File: src/rtl/decoder_3to8_strobe_if.sv
// Code-input handshake for the strobe decoder: the source drives a 3-bit select code with valid,
// and the decoder answers with ready.
interface decoder_3to8_strobe_if;
  logic       in_valid;
  logic       in_ready;
  logic [2:0] in_code;

  modport master (output in_valid, output in_code, input in_ready);
  modport slave  (input in_valid, input in_code, output in_ready);
endinterface

File: src/rtl/decoder_3to8_strobe.sv
// Queued 3-to-8 one-hot decoder: each accepted code becomes a stretched one-hot strobe,
// followed by at least one all-zero gap cycle.
//
// state | meaning
// IDLE  | nothing driven; waits for a queued code with en high
// DRIVE | Y holds one-hot of the popped code while the hold counter runs down
// GAP   | one zero cycle with done high; may pop the next code immediately
module decoder_3to8_strobe #(
  parameter int unsigned HOLD_CYCLES = 4,
  parameter int unsigned FIFO_DEPTH  = 4
) (
  input  logic                        clk,
  input  logic                        rst,
  decoder_3to8_strobe_if.slave        in_bus,
  input  logic                        en,
  output logic [7:0]                  Y,
  output logic                        y_valid,
  output logic                        done,
  output logic [$clog2(FIFO_DEPTH):0] count,
  output logic                        busy
);

  localparam int unsigned PW = $clog2(FIFO_DEPTH);
  localparam int unsigned CW = PW + 1;
  localparam logic [CW-1:0] FULL_CNT  = CW'(FIFO_DEPTH);
  localparam logic [7:0]    HOLD_LOAD = 8'(HOLD_CYCLES - 1);

  typedef enum logic [1:0] {IDLE, DRIVE, GAP} state_t;

  state_t          state_q, state_d;
  logic [7:0]      hold_q, hold_d;
  logic [7:0]      y_d;
  logic            yv_d, done_d;
  logic            push, pop;
  logic [2:0]      mem [FIFO_DEPTH];
  logic [PW-1:0]   wr_ptr, rd_ptr;
  logic [2:0]      head;

  // No full-bypass: a pop in the same cycle does not open the door when full.
  assign in_bus.in_ready = !rst && (count < FULL_CNT);
  assign push            = in_bus.in_valid && in_bus.in_ready;
  assign head            = mem[rd_ptr];
  assign busy            = (state_q != IDLE) || (count != '0);

  always_ff @(posedge clk) begin
    if (push) mem[wr_ptr] <= in_bus.in_code;
  end

  always_ff @(posedge clk) begin
    if (rst) begin
      wr_ptr <= '0;
      rd_ptr <= '0;
      count  <= '0;
    end else begin
      if (push) wr_ptr <= wr_ptr + PW'(1);
      if (pop)  rd_ptr <= rd_ptr + PW'(1);
      case ({push, pop})
        2'b10:   count <= count + CW'(1);
        2'b01:   count <= count - CW'(1);
        default: count <= count;
      endcase
    end
  end

  always_ff @(posedge clk) begin
    if (rst) begin
      state_q <= IDLE;
      hold_q  <= '0;
      Y       <= '0;
      y_valid <= 1'b0;
      done    <= 1'b0;
    end else begin
      state_q <= state_d;
      hold_q  <= hold_d;
      Y       <= y_d;
      y_valid <= yv_d;
      done    <= done_d;
    end
  end

  always_comb begin
    state_d = state_q;
    hold_d  = hold_q;
    y_d     = Y;
    yv_d    = y_valid;
    done_d  = 1'b0;
    pop     = 1'b0;
    unique case (state_q)
      IDLE, GAP: begin
        if ((count != '0) && en) begin
          pop     = 1'b1;
          y_d     = 8'b1 << head;
          yv_d    = 1'b1;
          hold_d  = HOLD_LOAD;
          state_d = DRIVE;
        end else begin
          state_d = IDLE;
        end
      end
      DRIVE: begin
        // en low freezes the strobe, stretching it by one cycle per paused cycle.
        if (en) begin
          if (hold_q == '0) begin
            y_d     = '0;
            yv_d    = 1'b0;
            done_d  = 1'b1;
            state_d = GAP;
          end else begin
            hold_d = hold_q - 8'd1;
          end
        end
      end
      default: state_d = IDLE;
    endcase
  end

endmodule

File: src/flat_wrapper.sv
// flat-port wrapper written by rule: the top's interface ports become plain ports
module decoder_3to8_strobe_flat 
#(
  parameter int unsigned HOLD_CYCLES = 4,
  parameter int unsigned FIFO_DEPTH  = 4
)
  (clk, rst, en, Y, y_valid, done, count, busy, in_bus_in_valid, in_bus_in_code, in_bus_in_ready);
  decoder_3to8_strobe_if in_bus_i ();
  input  logic clk;
  input  logic rst;
  input  logic en;
  output logic [7:0] Y;
  output logic y_valid;
  output logic done;
  output logic [$clog2(FIFO_DEPTH):0] count;
  output logic busy;
  input wire logic [$bits(in_bus_i.in_valid)-1:0] in_bus_in_valid;
  input wire logic [$bits(in_bus_i.in_code)-1:0] in_bus_in_code;
  output wire logic [$bits(in_bus_i.in_ready)-1:0] in_bus_in_ready;
  assign in_bus_i.in_valid = in_bus_in_valid;
  assign in_bus_i.in_code = in_bus_in_code;
  assign in_bus_in_ready = in_bus_i.in_ready;
  decoder_3to8_strobe #(.HOLD_CYCLES(HOLD_CYCLES), .FIFO_DEPTH(FIFO_DEPTH)) u_core (.clk(clk), .rst(rst), .in_bus(in_bus_i), .en(en), .Y(Y), .y_valid(y_valid), .done(done), .count(count), .busy(busy));
endmodule
File: config.mk
export PLATFORM = ihp-sg13g2
export DESIGN_NAME = decoder_3to8_strobe_flat
export DESIGN_NICKNAME = d
export VERILOG_FILES = /design/src/rtl/decoder_3to8_strobe_if.sv /design/src/rtl/decoder_3to8_strobe.sv /design/src/flat_wrapper.sv
export SDC_FILE = /design/constraint.sdc
export NUM_CORES = 1
export LEC_CHECK = 0
export BUFFER_PORTS_ARGS = -buffer_cell sg13g2_buf_2
export CAP_MARGIN = 30
export CORE_UTILIZATION = 50
export CTS_BUF_LIST = sg13g2_buf_2
export DETAILED_ROUTE_END_ITERATION = 8
export PLACE_DENSITY = 0.81
export SLEW_MARGIN = 20
export SYNTH_ARGS = -nofsm -noshare
export SYNTH_HDL_FRONTEND = slang
export SYNTH_SLANG_ARGS = --single-unit
File: constraint.sdc
create_clock -name clk -period 2 [get_ports clk]
set_input_delay 0.2 -clock clk [delete_from_list [all_inputs] [get_ports clk]]
set_output_delay 0.2 -clock clk [all_outputs]
set_load 0.02 [all_outputs]
==> impl_results.md, run 1 <==
- Dpl ws: 0.602 ns
- Worst slew margin: 84.2%
- Tcrit/Tclk final: 71.1%
- Most frequent cells after synthesis: 41 x dfrbpq_1, 16 x inv_1, 16 x o21ai_1
- Post-Syn Area: 3680 sq um
- Clk_skew: 0.00450 ns
- Yosys warns: 1
- WP data arrival: 1.56 ns
- Fin area: 4250 sq um
- Worst path max stage delay: 0.42 ns
- H-tree depth: 3
- Ranking of synthesized cells by area: dfrbpq_1 55%, mux2_1 6.4%, o21ai_1 3.9%, mux4_1 3.1%, nand2_1 3.0%
- Pin count of the biggest net entering global routing: 9
- Synthesized instance count: 197
- Fin crit period: 1.42 ns
- Postcts setup bufs: 0
- Chip Width: 121 um
- Leak: 193 nW
- Max Slew Vio Count: 0
- Overflow after GRT: 0
- Initial Util: 51.7%
- Crit Path Class: reg2reg
- CP required: 2.13 ns
- DRC errors left: 0
- Routed length on Metal3: 2410 um
- Count leader, synth: dfrbpq_1
- Final hold violation count: 0
- Max-fanout violation count: 0
- Clock sinks: 41
- Global-route wire length before repair: 9070 um
- Peak VDD IR: 5.92 mV
- Hold Buf Count CTS: 0
- Initial DRC count: 87
- Worst path slowest cell: a22oi_1
- Hold Crit Class: in2reg
- Area leader, netlist: dfrbpq_1
- Clock Path Buffers: 2
- I/O pin count: 22
- Core Area: 7110 sq um
- Final setup fails: 0
- CTS Buf Count: 9
- Vias in the first global route: 1576
- Startpoint Class: flop
- Antenna Cells: 0
- Row cnt: 22
- I/O Buffers: 21
- Post-cts resize count: 0
- Layout cell share with drive strength beyond 1: 13.2%
- Metal2 WL: 2980 um
- Setup slack after layout: 0.578 ns
- Via count: 1500
- Main synth FF type: dfrbpq_1
- Post-DP Area: 4130 sq um
- GPL Wtd Cong: 0.467
- Initial antenna violation count: 0
- Routed wire length: 5430 um
- Tightest Pin Transition: 0.396 ns
- Synthesis-stage register bit count: 41
- Max-Cap Viols: 0
- Status: finished clean
- Clk pwr share: 13.0%
- Average size of a mapped cell: 18.7 sq um
- GRT Util Overall: 5.70%
- Nets: 275
- Root Buffer: buf_2
- Flop pwr share: 63.1%
- CTS tree: done
- Router iterations before antenna repair: 4
- Layout area overhead: 15.7%
- RSZ-0062 raised after global routing: no
- Fin Setup TNS: 0 ns
- Comb pwr share: 23.9%
- Worst-path clk slew: 0.07 ns
- Chip height: 121 um
- Sequential share of the synthesized area: 54.6%
- Crit. End Element: flop
- Switching fraction of total power: 24.8%
- Internal: 0.00165 W
- Crit Path Max Fanout: 8
- Drt wl/cell: 19.9 um
- DR WL Metal4: 43 um
- Psw: 0.000547 W
- CP delay by family, top: simple AND/OR/NAND/NOR gates
- Die area: 14600 sq um
- Cell Chain, Critical Path: nor3_2 > nand3_1 > a22oi_1 > o21ai_1
- Pwr dens: 517 nW/um^2
- Placed insts: 257
- Final non-filler cell total: 273
- DR vias/cell: 5.49
- Tapcell count: 0
- Clock Latency Late Sink: 0.25 ns
- Yosys cell types: 34
- Post-synth top area share: 54.6%
- Overall power: 0.00220 W
- Post-DRT Antenna Nets: 0
- Post-DP HPWL: 4140 um
- Worst Path Buf+Inv: 0
- Max Clk Rate: 703 MHz
per-layer routing:
metal	global-route usage (%)	share of wire, %
Metal4	0	0.79
Metal3	8.89	44
Metal5	0	0
Metal2	14.6	55
worst register-to-register path, stage delays in order, from the launching register on:
cell,delay [ns]
dfrbpq_1,0.23
nor3_2,0.23
nand3_1,0.32
a22oi_1,0.42
o21ai_1,0.11
final timing paths:
check              startpoint                to  slack (ns)  depth (start not counted)
min                       rst  u_core.hold_q[0]        0.12                          2
max          u_core.hold_q[1]       u_core.Y[5]        0.58                          4
max reg2reg  u_core.hold_q[1]       u_core.Y[5]        0.58                          4
min reg2reg       u_core.Y[2]       u_core.Y[2]        0.30                          2
sequential cells by signal, indices dropped and copies added, names as in the netlist, named ones only:
name            flops
u_core.hold_q       8
u_core.wr_ptr       2
u_core.count        3
u_core.Y            8
u_core.rd_ptr       2
u_core.state_q      2
u_core.y_valid      1
u_core.mem         12
u_core.done         1
metrics by stage:
stage                     util [%]  hold WS [ns]
final                         59.9         0.121
after global routing          59.9        0.0970
after CTS                     59.9         0.111
after detailed placement      58.2         0.289
after global placement        58.2         0.282
after floorplan                  -         0.262
power by group through the flow:
| stage | sequential, W | combinational (W) | clock (W) |
|---|---|---|---|
| 2_1_floorplan | 0.00142 | 0.000403 | 0 |
| 3_3_place_gp | 0.00141 | 0.000513 | 0 |
| 3_5_place_dp | 0.00141 | 0.000522 | 0 |
| 4_1_cts | 0.00139 | 0.000526 | 0.000295 |
| 5_1_grt | 0.00140 | 0.000589 | 0.000329 |
| 6_report | 0.00139 | 0.000526 | 0.000285 |
final cells by class:
class | instances | area [sq um]
fill | 385 | 2850
clock buffer | 9 | 81.6
multi-input combinational | 134 | 1520
timing repair buffer | 25 | 220
inverter | 16 | 87.1
sequential | 41 | 2010
tie | 41 | 298
clock inverter | 7 | 38.1
cell families (layout without fill, tap and decap cells):
kind of cell / count (synthesis) / after routing / synth area share (%)
and+or+nand+nor: 77 / 77 / 19.6
DFF: 41 / 41 / 54.6
AOI/OAI and AO/OA: 35 / 35 / 9.87
buffers and inverters: 21 / 57 / 3.80
muxes: 16 / 16 / 9.53
xor gates and xnor gates: 6 / 6 / 2.37
other: 1 / 41 / 0.197
cell usage in the layout (no fill, tap or decap), types with 7 or more instances in the layout:
master / count
nor3_1: 7
a21oi_1: 7
o21ai_1: 16
nor2_1: 15
dfrbpq_1: 41
tiehi: 41
inv_1: 23
nand2_1: 15
buf_2: 30
mux2_1: 13
(Power assumes the default switching activity.)
==> run 2: changes to the inputs <==
Settings changed: ABC_AREA set to 1.
Clock period 2 ns to 1.45 ns, I/O delays scaled along.
==> run 2 against run 1 <==
  * Clock skew rose by 0.0020 ns
  * Hold slack got worse by 0.080 ns
  * First-iteration DRC count rose by 13%
  * Clock power rose by 37%
  * Wire length rose by 11%
  * Setup slack got worse by 0.40 ns
  * Design area rose by 3.1%
  * Synthesized cell count rose by 31%
  * Die area rose by 2.5%
  * Count of clock-buffer cells in the layout did not move
  * Largest power group unchanged
==> impl_results.md, run 2 <==
- I/O pin count: 22 (unchanged)
- HP Start: rst (unchanged)
- Core Area: 7220 sq um (was 7110 sq um)
- WHS Endpoint: u_core.count[1] (was u_core.hold_q[0])
- Initial Util: 52.7% (was 51.7%)
- Main synth FF type: dfrbpq_1 (unchanged)
- H-tree depth: 3 (unchanged)
- Pwr dens: 654 nW/um^2 (was 517 nW/um^2)
- Final non-filler cell total: 340 (was 273)
- GRT Metal4 Usage: 0% (unchanged)
- Min Hold Slack: 0.0412 ns (was 0.121 ns)
- Reg-to-reg slack, setup: 0.18 ns (was 0.58 ns)
- Area occupied by multi-input gates: 1540 sq um (was 1520 sq um)
- Chip height: 122 um (was 121 um)
- Max-Cap Viols: 0 (unchanged)
- Count leader, synth: nand2_1 (was dfrbpq_1)
- Overall power: 0.00287 W (was 0.00220 W)
- Crit Path Max Fanout: 6 (was 8)
- Placed insts: 324 (was 257)
- RSZ-0062 raised after global routing: no (unchanged)
- Root Buffer: buf_2 (unchanged)
- Largest family of logic cells by synthesized area: simple AND/OR/NAND/NOR gates (unchanged)
- Register area: 2010 sq um (unchanged)
- GRT Metal3 Usage: 9.01% (was 8.89%)
- Clk_skew: 0.00649 ns (was 0.00450 ns)
- Clock sinks: 41 (unchanged)
- Fillers: 384 (was 385)
- Synthesized instance count: 259 (was 197)
- Startpoint Class: flop (unchanged)
- Mux contribution to synthesized area: 0.477% (was 9.53%)
- Final hold violation count: 0 (unchanged)
- Post-DRT Antenna Nets: 0 (unchanged)
- Yosys cell types: 23 (was 34)
- Crit. End Element: flop (unchanged)
- Worst-path clk slew: 0.07 ns (about the same)
- Clock Path Buffers: 2 (unchanged)
- Overflow after GRT: 0 (unchanged)
- Initial DRC count: 98 (was 87)
- Worst path slowest cell: dfrbpq_1 (was a22oi_1)
- DRC errors left: 0 (unchanged)
- Commonest non-fill, non-tap cell in the layout: nand2_1
- Crit Path Class: reg2reg (unchanged)
- Worst path max stage delay: 0.24 ns (was 0.42 ns)
- Status: finished clean (unchanged)
- GRT Util Overall: 5.99% (was 5.70%)
- Synthesis-stage register bit count: 41 (unchanged)
- Initial antenna violation count: 0 (unchanged)
- Max Clk Rate: 786 MHz (was 703 MHz)
- Nets: 342 (was 275)
- Simple-Gate Fraction of Synth Area: 31.2% (was 19.6%)
- Via count: 1803 (was 1500)
- Antenna Cells: 0 (unchanged)
- Chip Width: 122 um (was 121 um)
- Hold Crit Depth: 2 (unchanged)
- Router iterations before antenna repair: 5 (was 4)
- Fin util: 60.7% (was 59.9%)
- Die area: 14900 sq um (was 14600 sq um)
- Tapcell count: 0 (unchanged)
- Max Slew Vio Count: 0 (unchanged)
- GPL Wtd Cong: 0.452 (was 0.467)
- Worst slew margin: 89.2% (was 84.2%)
- FF-to-FF Start: u_core.count[0] (was u_core.hold_q[1])
- Post-cts resize count: 0 (unchanged)
- Final setup fails: 0 (unchanged)
- RR Endpoint: u_core.count[2] (was u_core.Y[5])
- Fin Setup TNS: 0 ns (unchanged)
- Leak: 194 nW (was 193 nW)
- I/O Buffers: 21 (unchanged)
- Max reg flops: 12 (unchanged)
- Pin count of the biggest net entering global routing: 9 (unchanged)
- Row cnt: 22 (unchanged)
- GR peak layer: Metal2 (unchanged)
- Worst Path Buf+Inv: 2 (was 0)
- Metal2 Track Usage GR: 15.7% (was 14.6%)
- Global-route wire length before repair: 9810 um (was 9070 um)
- Layout area overhead: 15.3% (was 15.7%)
- Area leader, netlist: dfrbpq_1 (unchanged)
- Most frequent cells after synthesis: 69 x nand2_1, 41 x dfrbpq_1, 32 x nor2_1 (was 41 x dfrbpq_1, 16 x inv_1, 16 x o21ai_1)
- CTS Buf Count: 9 (unchanged)
- Tightest Pin Transition: 0.271 ns (was 0.396 ns)
- Postcts setup bufs: 0 (unchanged)
- Top flop regs: u_core.mem (12), u_core.Y (8), u_core.hold_q (8) (unchanged)
- Routed wire length: 6020 um (was 5430 um)
- CTS tree: done (unchanged)
- Complex-gate fraction of the synthesized area: 8.11% (was 9.87%)
- Most frequent cells in the layout: 69 x nand2_1, 41 x dfrbpq_1, 41 x tiehi, 32 x nor2_1, 32 x inv_1 (was 41 x dfrbpq_1, 41 x tiehi, 30 x buf_2, 23 x inv_1, 16 x o21ai_1)
- CP required: 1.58 ns (was 2.13 ns)
- DR vias/cell: 5.30 (was 5.49)
- Post-synth top area share: 52.8% (was 54.6%)
- Hold Buf Count CTS: 0 (unchanged)
- Vias in the first global route: 1734 (was 1576)
- Top reg by flops: u_core.mem (unchanged)
- Drt wl/cell: 17.7 um (was 19.9 um)
- Post-Syn Area: 3800 sq um (was 3680 sq um)
- CP delay by family, top: simple AND/OR/NAND/NOR gates (unchanged)
- Most frequent CP cell: nand2_1
- Fin crit period: 1.27 ns (was 1.42 ns)
- Average size of a mapped cell: 14.7 sq um (was 18.7 sq um)
- WP data arrival: 1.40 ns (was 1.56 ns)
- Worst reg2reg path depth: 11 (was 4)
- Cell Chain, Critical Path: nor2_1 > inv_1 > nor2_1 > nor2_1 > buf_1 > nand2_1 > nand2_1 > nand3_1 > nand2_1 > nand2_1 > a21oi_1 (was nor3_2 > nand3_1 > a22oi_1 > o21ai_1)
- Peak VDD IR: 8.43 mV (was 5.92 mV)
- Clock Latency Late Sink: 0.26 ns (was 0.25 ns)
- Ranking of synthesized cells by area: dfrbpq_1 53%, nand2_1 13%, nor2_1 6.1%, nand3_1 5.5%, a21oi_1 4.5% (was dfrbpq_1 55%, mux2_1 6.4%, o21ai_1 3.9%, mux4_1 3.1%, nand2_1 3.0%)
- Layout cell share with drive strength beyond 1: 10.9% (was 13.2%)
- Tcrit/Tclk final: 87.8% (was 71.1%)
- Sequential share of the synthesized area: 52.8% (was 54.6%)
- Post-DP HPWL: 4720 um (was 4140 um)
- Hold Crit Class: in2reg (unchanged)
- Max-fanout violation count: 0 (unchanged)
- XOR/XNOR Fraction of Synth Area: 0.763% (was 2.37%)
- Yosys warns: 1 (unchanged)
run 2: stage by stage:
step	area (sq um)	worst slack [ns]
4_1_cts	4390	0.190
5_1_grt	4390	0.0294
6_report	4390	0.178
3_5_place_dp	4270	0.201
2_1_floorplan	4100	0.288
3_3_place_gp	4270	0.231
run 2: worst register-to-register path, delay by kind of cell, from the launching register on:
family                 cells  stage delay (ns)
AOI/OAI and AO/OA          1             0.07
DFF                        1             0.24
and+or+nand+nor            8             0.63
buffers and inverters      2             0.22
run 2: metal layers:
layer / part of all wire (%) / wire length [um] / vias up
Metal5: 0 / 0 / -
Metal4: 5.1 / 307 / 0
Metal2: 54 / 3240 / 763
Metal3: 41 / 2480 / 54
Metal1: - / - / 986
run 2: final cells by class:
class                           instances  area share (%)
Clock buffer                            9            1.86
Clock inverter                          7           0.869
Inverter                               27            3.52
Multi-Input combinational cell        184            35.2
Sequential cell                        41            45.8
Tie cell                               41            6.79
Timing Repair Buffer                   31            6.00
run 2: power by group:
| group | total, W | internal (W) | switching, W |
|---|---|---|---|
| registers | 0.00183 | 0.00176 | 0.0000709 |
| clock network | 0.000391 | 0.000137 | 0.000254 |
| logic | 0.000647 | 0.000232 | 0.000415 |
run 2: worst max path at each step:
stage                           startpoint          endpoint  slack [ns]  depth (start not counted)
after global routing      u_core.hold_q[0]  u_core.hold_q[0]        0.03                          8
after floorplan            u_core.count[0]  u_core.hold_q[2]        0.29                          9
after detailed placement  u_core.hold_q[0]       u_core.Y[2]        0.20                          9
after global placement    u_core.hold_q[1]       u_core.Y[2]        0.23                          9
final                      u_core.count[0]   u_core.count[2]        0.18                         11
after CTS                 u_core.hold_q[0]       u_core.Y[2]        0.19                          9
run 2: logic make-up after synthesis:
| logic type | count (synthesis) |
|---|---|
| AND/OR/NAND/NOR | 147 |
| multiplexers | 1 |
| other | 1 |
| flip-flops | 41 |
| buffers and inverters | 33 |
| XOR/XNOR | 2 |
| AO/OA/AOI/OAI | 34 |
==> run 3: changes to the inputs <==
Settings changed: REMOVE_ABC_BUFFERS set to 1.
==> run 3 against run 2 <==
  * Sequential share of layout area decreased by 0.076 points
  * Clock power increased by 2%
  * Final cell count increased by 0.29%
  * Die area unchanged
  * Clock skew increased by 0.0082 ns
  * Highest routed layer unchanged
==> impl_results.md, run 3 (synthesized netlist as in run 2, its figures left out) <==
- Min Hold Slack: 0.113 ns (was 0.0412 ns)
- Pin count of the biggest net entering global routing: 9 (unchanged)
- Pwr dens: 656 nW/um^2 (was 654 nW/um^2)
- Drt wl/cell: 17.7 um (about the same)
- Top reg by flops: u_core.mem (unchanged)
- Worst path slowest cell: dfrbpq_1 (unchanged)
- Post-cts resize count: 0 (unchanged)
- Hold Crit Class: in2reg (unchanged)
- Global-route wire length before repair: 9930 um (was 9810 um)
- I/O pin count: 22 (unchanged)
- Top flop regs: u_core.mem (12), u_core.Y (8), u_core.hold_q (8) (unchanged)
- H-tree depth: 3 (unchanged)
- Status: finished clean (unchanged)
- Max-Cap Viols: 0 (unchanged)
- Postcts setup bufs: 0 (unchanged)
- GRT Util Overall: 6.09% (was 5.99%)
- Final hold violation count: 0 (unchanged)
- Chip Width: 122 um (unchanged)
- Reg-to-reg slack, setup: 0.14 ns (was 0.18 ns)
- Worst slew margin: 90.5% (was 89.2%)
- Fillers: 419 (was 384)
- Overflow after GRT: 0 (unchanged)
- Max Slew Vio Count: 0 (unchanged)
- Max-fanout violation count: 0 (unchanged)
- Routed wire length: 6020 um (about the same)
- Most frequent cells in the layout: 69 x nand2_1, 41 x dfrbpq_1, 41 x tiehi, 32 x nor2_1, 32 x inv_1 (unchanged)
- Root Buffer: buf_2 (unchanged)
- Layout area overhead: 15.5% (was 15.3%)
- Post-DP HPWL: 4700 um (was 4720 um)
- Tcrit/Tclk final: 90.5% (was 87.8%)
- Clock Path Buffers: 2 (unchanged)
- Core Area: 7220 sq um (unchanged)
- Area occupied by multi-input gates: 1540 sq um (unchanged)
- Layout cell share with drive strength beyond 1: 10.9% (about the same)
- Fin util: 60.8% (was 60.7%)
- Initial antenna violation count: 0 (unchanged)
- HP Start: en (was rst)
- Clk_skew: 0.0147 ns (was 0.00649 ns)
- Setup slack after layout: 0.137 ns (was 0.178 ns)
- Fin Setup TNS: 0 ns (unchanged)
- Final setup fails: 0 (unchanged)
- Worst-path clk slew: 0.08 ns (was 0.07 ns)
- Row cnt: 22 (unchanged)
- FF-to-FF Start: u_core.hold_q[0] (was u_core.count[0])
- CTS Buf Count: 9 (unchanged)
- Dpl ws: 0.197 ns (was 0.201 ns)
- Tapcell count: 0 (unchanged)
- CP required: 1.59 ns (was 1.58 ns)
- Peak VDD IR: 5.18 mV (was 8.43 mV)
- Crit Path Max Fanout: 8 (was 6)
- Hold Buf Count CTS: 0 (unchanged)
- WP data arrival: 1.46 ns (was 1.40 ns)
- Fin crit period: 1.31 ns (was 1.27 ns)
- Most frequent CP cell: nand3_1 (was nand2_1)
- Worst Path Buf+Inv: 1 (was 2)
- Crit. End Element: flop (unchanged)
- Worst reg2reg path depth: 9 (was 11)
- Die area: 14900 sq um (unchanged)
- RSZ-0062 raised after global routing: no (unchanged)
- Worst path max stage delay: 0.22 ns (was 0.24 ns)
- Cell Chain, Critical Path: nor2_2 > nand3_1 > nor3_2 > nand3_1 > nand2_2 > buf_1 > nand3_1 > nand2_1 > nor2_1 (was nor2_1 > inv_1 > nor2_1 > nor2_1 > buf_1 > nand2_1 > nand2_1 > nand3_1 > nand2_1 > nand2_1 > a21oi_1)
- Leak: 188 nW (was 194 nW)
- I/O Buffers: 21 (unchanged)
- WHS Endpoint: u_core.state_q[1] (was u_core.count[1])
- CTS tree: done (unchanged)
- Post-DRT Antenna Nets: 0 (unchanged)
- Nets: 343 (was 342)
- CP delay by family, top: simple AND/OR/NAND/NOR gates (unchanged)
- DR vias/cell: 5.21 (was 5.30)
- Clock sinks: 41 (unchanged)
- Clock Latency Late Sink: 0.26 ns (about the same)
- Vias in the first global route: 1744 (was 1734)
- Max Clk Rate: 762 MHz (was 786 MHz)
- Tightest Pin Transition: 0.239 ns (was 0.271 ns)
- GPL Wtd Cong: 0.455 (was 0.452)
- Startpoint Class: flop (unchanged)
- Router iterations before antenna repair: 4 (was 5)
- Register area: 2010 sq um (unchanged)
- DRC errors left: 0 (unchanged)
- Initial Util: 52.7% (unchanged)
- RR Endpoint: u_core.Y[5] (was u_core.count[2])
- Chip height: 122 um (unchanged)
- Crit Path Class: reg2reg (unchanged)
- Initial DRC count: 78 (was 98)
- Via count: 1775 (was 1803)
- Hold Crit Depth: 3 (was 2)
- Max reg flops: 12 (unchanged)
- Commonest non-fill, non-tap cell in the layout: nand2_1 (unchanged)
- Antenna Cells: 0 (unchanged)
-- run 3: cell types whose count changed in the layout (fill, tap and decap cells not counted), sizes merged --
cell and change:
buf +1
-- run 3: worst max path at each step --
| stage | from | to | slack [ns] | cells after the start |
|---|---|---|---|---|
| after floorplan | u_core.count[0] | u_core.hold_q[0] | 0.22 | 10 |
| after global placement | u_core.hold_q[0] | u_core.Y[7] | 0.25 | 9 |
| after detailed placement | u_core.hold_q[0] | u_core.Y[5] | 0.20 | 9 |
| after CTS | u_core.hold_q[0] | u_core.Y[5] | 0.17 | 9 |
| after global routing | u_core.hold_q[0] | u_core.Y[5] | 0.03 | 9 |
| final | u_core.hold_q[0] | u_core.Y[5] | 0.14 | 9 |
-- run 3: tightest hold or removal path, cell delays in order --
cell and delay [ns]:
buf_2 0.07, inv_1 0.06, nor4_1 0.05
-- run 3: report_power, final --
| group | internal [W] | total, W | switching (W) |
|---|---|---|---|
| registers | 0.00176 | 0.00183 | 0.0000683 |
| logic | 0.000234 | 0.000656 | 0.000422 |
| clock network | 0.000137 | 0.000399 | 0.000262 |
-- run 3: area by class of cell --
cell class,instances,area share [%]
tie cells,41,6.77
repair buffers,32,6.15
clock buffers,9,1.86
multi-input cells,184,35.1
clock inverters,7,0.867
inverters,27,3.51
flip-flops and latches,41,45.7
-- run 3: per-layer routing --
| metal | wire length (um) | vias up | GRT usage [%] | share of wire (%) |
|---|---|---|---|---|
| Metal3 | 2580 | 30 | 9.06 | 43 |
| Metal5 | 0 | - | 0 | 0 |
| Metal1 | - | 986 | - | - |
| Metal2 | 3300 | 759 | 16.1 | 55 |
| Metal4 | 135 | 0 | 0 | 2.2 |
-- run 3: through the flow --
step           instance area, sq um  power, W  std cells
6_report                       4390   0.00288        341
3_3_place_gp                   4270   0.00249        325
3_5_place_dp                   4270   0.00251        325
4_1_cts                        4390   0.00290        341
2_1_floorplan                  4000   0.00230        293
5_1_grt                        4390   0.00304        341
